$ cat config.mk
export PLATFORM = asap7
export DESIGN_NAME = serial_subtractor
export DESIGN_NICKNAME = d
export VERILOG_FILES = /design/src/rtl/serial_subtractor_pkg.sv /design/src/rtl/serial_subtractor_full_subtractor.sv /design/src/rtl/serial_subtractor.sv
export SDC_FILE = /design/constraint.sdc
export NUM_CORES = 1
export LEC_CHECK = 0
export BUFFER_PORTS_ARGS = -buffer_cell BUFx2_ASAP7_75t_R
export CELL_PAD_IN_SITES_DETAIL_PLACEMENT = 1
export CELL_PAD_IN_SITES_GLOBAL_PLACEMENT = 1
export CORE_MARGIN = 1.5
export CORE_UTILIZATION = 45
export CORNER = WC
export CTS_CLUSTER_SIZE = 8
export DETAILED_ROUTE_END_ITERATION = 6
export PLACE_DENSITY = 0.78
export SLEW_MARGIN = 20
export SYNTH_ARGS = -nofsm -noshare
export SYNTH_HDL_FRONTEND = slang
export SYNTH_HIERARCHICAL = 1
export SYNTH_MINIMUM_KEEP_SIZE = 0
export SYNTH_SLANG_ARGS = --single-unit
$ cat constraint.sdc
# times in ps, capacitances in fF
create_clock -name clk -period 450 [get_ports clk]
set_clock_uncertainty 20 [all_clocks]
set_input_delay 90 -clock clk [delete_from_list [all_inputs] [get_ports clk]]
set_output_delay 90 -clock clk [all_outputs]
set_load 0.5 [all_outputs]
$ cat src/rtl/serial_subtractor_pkg.sv
// Shared definitions for the bit-serial subtractor: FSM state encodings and
// the bit-counter width helper.
package serial_subtractor_pkg;

    typedef enum logic [1:0] {
        ST_IDLE  = 2'd0,
        ST_SHIFT = 2'd1,
        ST_DONE  = 2'd2
    } state_t;

    // The counter must be able to represent 0..WIDTH.
    function automatic int cnt_width(input int width);
        return $clog2(width + 1);
    endfunction

endpackage

$ cat src/rtl/serial_subtractor_full_subtractor.sv
// Single-bit full subtractor cell: d = x - y - bin with borrow out.
module full_subtractor (
    input  logic x,
    input  logic y,
    input  logic bin,
    output logic d,
    output logic bout
);

    assign d    = x ^ y ^ bin;
    assign bout = (~x & y) | (~(x ^ y) & bin);

endmodule

$ cat src/rtl/serial_subtractor.sv
// Bit-serial WIDTH-bit subtractor D = A - B, LSB first through one
// full-subtractor cell, with start/busy/done handshake and final borrow Bo.
module serial_subtractor
    import serial_subtractor_pkg::*;
#(
    parameter int WIDTH = 4
) (
    input  logic             clk,
    input  logic             rst,
    input  logic             start,
    input  logic [WIDTH-1:0] A,
    input  logic [WIDTH-1:0] B,
    output logic             busy,
    output logic             done,
    output logic [WIDTH-1:0] D,
    output logic             Bo
);

    localparam int CNT_W = cnt_width(WIDTH);
    localparam logic [CNT_W-1:0] LAST_BIT = CNT_W'(WIDTH - 1);

    state_t           state_q, state_d;
    logic [WIDTH-1:0] a_sh_q, a_sh_d;
    logic [WIDTH-1:0] b_sh_q, b_sh_d;
    logic [WIDTH-1:0] res_q, res_d;
    logic             borrow_q, borrow_d;
    logic [CNT_W-1:0] cnt_q, cnt_d;
    logic             busy_q, busy_d;
    logic             done_q, done_d;
    logic [WIDTH-1:0] diff_q, diff_d;
    logic             bo_q, bo_d;
    logic             cell_d;
    logic             cell_bout;

    full_subtractor u_cell (
        .x    (a_sh_q[0]),
        .y    (b_sh_q[0]),
        .bin  (borrow_q),
        .d    (cell_d),
        .bout (cell_bout)
    );

    // Next-state and datapath update logic.
    always_comb begin
        state_d  = state_q;
        a_sh_d   = a_sh_q;
        b_sh_d   = b_sh_q;
        res_d    = res_q;
        borrow_d = borrow_q;
        cnt_d    = cnt_q;
        diff_d   = diff_q;
        bo_d     = bo_q;
        case (state_q)
            ST_IDLE: begin
                if (start) begin
                    a_sh_d   = A;
                    b_sh_d   = B;
                    borrow_d = 1'b0;
                    cnt_d    = '0;
                    state_d  = ST_SHIFT;
                end else begin
                    state_d  = ST_IDLE;
                end
            end
            ST_SHIFT: begin
                a_sh_d   = {1'b0, a_sh_q[WIDTH-1:1]};
                b_sh_d   = {1'b0, b_sh_q[WIDTH-1:1]};
                res_d    = {cell_d, res_q[WIDTH-1:1]};
                borrow_d = cell_bout;
                cnt_d    = cnt_q + CNT_W'(1);
                // The last bit goes straight into the outputs on the edge entering DONE.
                if (cnt_q == LAST_BIT) begin
                    diff_d  = {cell_d, res_q[WIDTH-1:1]};
                    bo_d    = cell_bout;
                    state_d = ST_DONE;
                end else begin
                    state_d = ST_SHIFT;
                end
            end
            ST_DONE: begin
                state_d = ST_IDLE;
            end
            default: begin
                state_d = ST_IDLE;
            end
        endcase
        busy_d = (state_d != ST_IDLE);
        done_d = (state_d == ST_DONE);
    end

    // State, datapath and registered output flops.
    always_ff @(posedge clk or posedge rst) begin
        if (rst) begin
            state_q  <= ST_IDLE;
            a_sh_q   <= '0;
            b_sh_q   <= '0;
            res_q    <= '0;
            borrow_q <= 1'b0;
            cnt_q    <= '0;
            busy_q   <= 1'b0;
            done_q   <= 1'b0;
            diff_q   <= '0;
            bo_q     <= 1'b0;
        end else begin
            state_q  <= state_d;
            a_sh_q   <= a_sh_d;
            b_sh_q   <= b_sh_d;
            res_q    <= res_d;
            borrow_q <= borrow_d;
            cnt_q    <= cnt_d;
            busy_q   <= busy_d;
            done_q   <= done_d;
            diff_q   <= diff_d;
            bo_q     <= bo_d;
        end
    end

    assign busy = busy_q;
    assign done = done_q;
    assign D    = diff_q;
    assign Bo   = bo_q;

endmodule
**After elaboration in Yosys (flattened, before gate mapping)**

Index checks and enable logic that the tools add are counted.

- Latch bits: 0
- RAM bits: 0
- Register bits: 25
- Word-level logic and storage cells: 38
- Bits in read-only memories: 0
- Memories kept: 0
- Input port bits: 11
- Output and inout port bits: 7

- Multiply operators: 0
- $lt $le $gt $ge: 0
- $add $sub $neg: 1
- Equal/unequal tests: 4
- Mux-type cells: 11
- Shift operators: 0
- Div/mod/pow operators: 0
- Reduce and logical (&&, ||, !) cells: 5
- Bitwise logic cells: 7

Operators by type and width:

| cell | count |
|---|---|
| 4-bit case mux with 2 select lines | 2 |
| 4-bit 2-to-1 mux | 2 |
| 3-bit case mux with 2 select lines | 1 |
| 2-bit case mux with 2 select lines | 1 |
| 2-bit AND reduction | 2 |
| 2-bit nonzero test | 2 |
| 3-bit by 1-bit adder with 3-bit output, second input constant | 1 |
| 3-bit by 2-bit equality test with 1-bit output, second input constant | 1 |
| 3-bit 2-to-1 mux | 1 |
| 1-bit bitwise AND | 2 |
| 2-bit by 1-bit equality test with 1-bit output, second input constant | 1 |
| 2-bit equality test, second input constant | 1 |
| 2-bit logical NOT | 1 |
| 1-bit 2-to-1 mux | 2 |
| 2-bit 2-to-1 mux | 1 |
| 2-bit != test, second input constant | 1 |
| 1-bit NOT | 2 |
| 1-bit case mux with 2 select lines | 1 |
| 1-bit bitwise XOR | 2 |
| 1-bit OR | 1 |

**Logic depth before layout (Yosys ltp)**

- Depth in word-level cells: 5
- Gate-level depth with buffers: 6
- Gate-level depth less buffers: 6

**Modules after synthesis**

The synthesis kept the hierarchy.

Modules (own cells, without submodules):

| module | cells an instance | instances | sequential area each (µm²) | area each (µm²) |
|---|---|---|---|---|
| serial_subtractor | 106 | 1 | 8.719 | 15.892 |
| full_subtractor | 3 | 1 | 0.000 | 0.350 |

**Worst setup path before layout**

No wires, ideal clock.

- Path type: reg2reg
- Start: reg state_q[0]
- End: reg a_sh_q[1]
- Period minus slack after synthesis: 331.4 ps
- Cell stages (with the launch flop): 7
- Library setup time: 37.3 ps
- Setup slack: 118.6 ps
- Data required time: 392.7 ps
- Buffers on the path: 1
- Arrival: 274.1 ps
- Cell sequence: DFFASRHQNx1 > BUFx12f > INVx5 > OAI21x1 > INVx3 > OA211x2 > AOI21x1

- Word-level cells in the longest chain between the ends: 3
- Elaborated cells between the ends (all ways): 6
- Classes of those cells: 2 x eq/ne; 1 x mux; 3 x reduce/logical

RTL lines:

| item | RTL line | RTL |
|---|---|---|
| start, declared | serial_subtractor.sv:22 | `state_t state_q, state_d;` |
| start signal, assigned | serial_subtractor.sv:105 | `state_q <= state_d;` |
| 2-bit by 1-bit equality test with 1-bit output / 2-bit logical NOT (equally long branches) | serial_subtractor.sv:53 | `case (state_q)` |
| 2-bit nonzero test (no source line) / 2-bit != test (equally long branches) | n/a |  |
| 2-bit AND reduction (no source line) | n/a |  |
| end signal, assigned | serial_subtractor.sv:106 | `a_sh_q <= a_sh_d;` |
| end, declared | serial_subtractor.sv:23 | `logic [WIDTH-1:0] a_sh_q, a_sh_d;` |

Parallel ways exist; a longest one is shown, timed or not.
A chain may end at the register's enable or synchronous reset.

**Worst setup path after layout**

- Start: reg done_q (netlist: done)
- End: out done

RTL lines:

| item | RTL line | RTL |
|---|---|---|
| start, declared | serial_subtractor.sv:29 | `logic done_q, done_d;` |
| start signal, assigned | serial_subtractor.sv:112 | `done_q <= done_d;` |
| end, declared | serial_subtractor.sv:14 | `output logic done,` |

No word-level cell between the ends.

==> flow_metrics.tcl <==
set metrics [dict create \
    crit_slowest_cell "DFFASRHQNx1" \
    finalHoldViolations 0 \
    die_h_um 9.01 \
    grt_usage_pct 4.82 \
    root_buffer "BUFx2" \
    cts_setup_buffers 0 \
    synthCells 109 \
    use_m4_pct 1.34 \
    totalWireLength_um 289 \
    min_path_cells 2 \
    drive_gt1_share_pct 31.8 \
    yosys.area_share.adder_pct 1.26 \
    drt-initial-drc-count 26 \
    rsz0062_at_grt "false" \
    synth-xor-area-share_pct 0 \
    critPathBufInv 2 \
    die_w_um 9.01 \
    grt_overflow 0 \
    reg2reg_depth 4 \
    ys.flop_type "DFFASRHQNx1" \
    drv_slew 0 \
    design.die.area_um2 81.1 \
    worstSetupStartpointType "flip-flop" \
    cp-end-kind "output pin" \
    m2_usage_pct 10.8 \
    worstMarginPinSlew_ps 155 \
    maxClockFrequency_mhz 2490 \
    power.density_mw_per_mm2 11900 \
    ys_types 25 \
    cp_max_fo 8 \
    critical_path.top_delay_family "flip-flops" \
    cts_buffers 3 \
    row_count 21 \
    io_buffers 17 \
    tns_ps 0 \
    cts-resized-gates 0 \
    synth_comb_area_leader "compound AO/OA/AOI/OAI gates" \
    maxCapViolCount 0 \
    wl_per_cell_um 1.50 \
    synthArstFlopShare_pct 100 \
    grt_pass1_vias 1008 \
    cts_tree "built" \
    yosysSeqAreaShare_pct 53.7 \
    hp-class "input pin to flip-flop" \
    clockBufferDepth 2 \
    clock_latency_ps 71 \
    nFillCells 262 \
    drc 0 \
    place_area_um2 19.4 \
    whs_endpoint "b_sh_q[3]" \
    dp_slack_ps 47.8 \
    dp_hpwl_um 238 \
    grt_max_degree 14 \
    vias 1020 \
    peakVddDrop_v 0.00278 \
    antenna_cells 0 \
    drt-vias-per-instance 5.28 \
    syn_area_um2 16.2 \
    fin_area_um2 19.8 \
    fin_crit_sh_pct 89.3 \
    crit_arrival_ps 292 \
    status "complete, no violations" \
    path_cells "INVx2 > BUFx2" \
    start_util_pct 47.8 \
    final_util_pct 58.3 \
    io_pins 18 \
    finalSetupViolations 0 \
    max_stage_delay_ps 143 \
    nets 164 \
    ant_nets 0 \
    layout_min_cycle_time_ps 402 \
    area_growth_pct 22.1 \
    gp_congestion 0.472 \
    cts_sinks 23 \
    core_um2 34.0 \
    yosys.area_share.simple_pct 14.2 \
    drtPass1Iterations 4 \
    setup.worst_path.class "flip-flop to output pin" \
    hp-start "B[3]" \
    total_leakage_power_nw 164 \
    r2r_setup_slack_ps 49 \
    grt_pass1_wl_um 479 \
    htree_levels 1 \
    worstPathRequired_ps 340 \
    r2r_start "done" \
    syn_avg_cell_area_um2 0.149 \
    setup_ws_ps 48.1 \
    use_m3_pct 9.36 \
    cts_hold_buf 0 \
    regToRegEndpoint "D[2]" \
    synth_warnings 33 \
    max_slew_margin_pct 51.7 \
    power_uw 235 \
    synth_compound_area_share_pct 19.0 \
    top_usage_layer "M2" \
    clk_pin_slew_ps 61 \
    yosys_register_bits 23 \
]
## logic make-up (layout without fill, tap and decap cells)
kind of cell / after synthesis / count (layout)
buf+inv: 30 / 50
other cells: 1 / 23
fa+ha+maj: 1 / 1
compound gates: 28 / 28
simple gates: 26 / 26
flops: 23 / 23
## routing by layer
metal	share of wire, %	routed length [um]
M2	39	113
M3	48	140
M4	8.0	23
M5	4.2	12
M6	0	0
M7	0	0
## report_power, final
group          total [mW]  internal, mW  switching (mW)
Clock              0.0268        0.0127          0.0141
Sequential         0.0955        0.0790          0.0164
Combinational       0.113        0.0580          0.0546
## through the flow
| step | cells | hold WS, ps |
|---|---|---|
| finish | 193 | 16.8 |
| CTS | 193 | 14.9 |
| floorplan | 131 | 59.2 |
| global route | 193 | 11.0 |
| detailed placement | 189 | 64.7 |
| global placement | 189 | 62.8 |
## cell usage in the layout, fill, tap and decap left out, drive strengths merged
| cell | netlist | final |
|---|---|---|
| TIEHI | 1 | 23 |
| AND2 | 4 | 4 |
| OAI21 | 2 | 2 |
| DFFASRHQN | 23 | 23 |
| NAND2 | 2 | 2 |
| OR3 | 4 | 4 |
| OA211 | 4 | 4 |
| AO22 | 2 | 2 |
| AOI21 | 9 | 9 |
| INV | 25 | 25 |
| OR2 | 3 | 3 |
| OA21 | 6 | 6 |
| AND3 | 8 | 8 |
| OR5 | 1 | 1 |
| AO21 | 4 | 4 |
| NOR2 | 4 | 4 |
| FA | 1 | 1 |
| BUF | 5 | 25 |
| AO32 | 1 | 1 |
## registers in the layout, summed over array words and instances, names as in the netlist
name,cells
borrow_q,1
b_sh_q,4
Bo,1
res_q,3
state_q,1
done,1
a_sh_q,4
D,4
cnt_q,3
busy,1
## Yosys cell counts, types with 2 or more instances
master       instances  share of area, %
BUFx2                2              0.90
OAI21x1              2               1.4
NAND2x1              2               1.1
BUFx3                2               1.1
NOR2x1               4               2.2
OR3x1                4               2.2
AO22x1               2               1.6
AND2x2               4               2.2
INVx1               19               5.1
OR2x2                3               1.6
OA21x2               6               3.8
INVx3                3               1.3
AO21x1               4               2.2
DFFASRHQNx1         23                54
AND3x1               8               4.3
AOI21x1              9               6.5
OA211x2              4               2.9
## final cells by class
| type | count | area (um^2) | area share [%] |
|---|---|---|---|
| Sequential cell | 23 | 8.72 | 44.0 |
| Inverter | 25 | 1.30 | 6.54 |
| Timing Repair Buffer | 21 | 1.56 | 7.87 |
| Tap cell | 42 | 1.22 | 6.18 |
| Clock buffer | 4 | 0.423 | 2.13 |
| Tie cell | 23 | 1.01 | 5.07 |
| Multi-Input combinational cell | 55 | 5.60 | 28.2 |
## worst max-delay path by stage
stage / from / to / slack, ps / depth (start not counted)
2_1_floorplan: state_q[0] / a_sh_q[1] / 119 / 6
3_3_place_gp: done / D[2] / 56 / 4
3_5_place_dp: done / D[2] / 48 / 4
4_1_cts: done / done / 43 / 2
5_1_grt: done / D[2] / 34 / 4
6_report: done / done / 48 / 2
(Power assumes the default switching activity.)
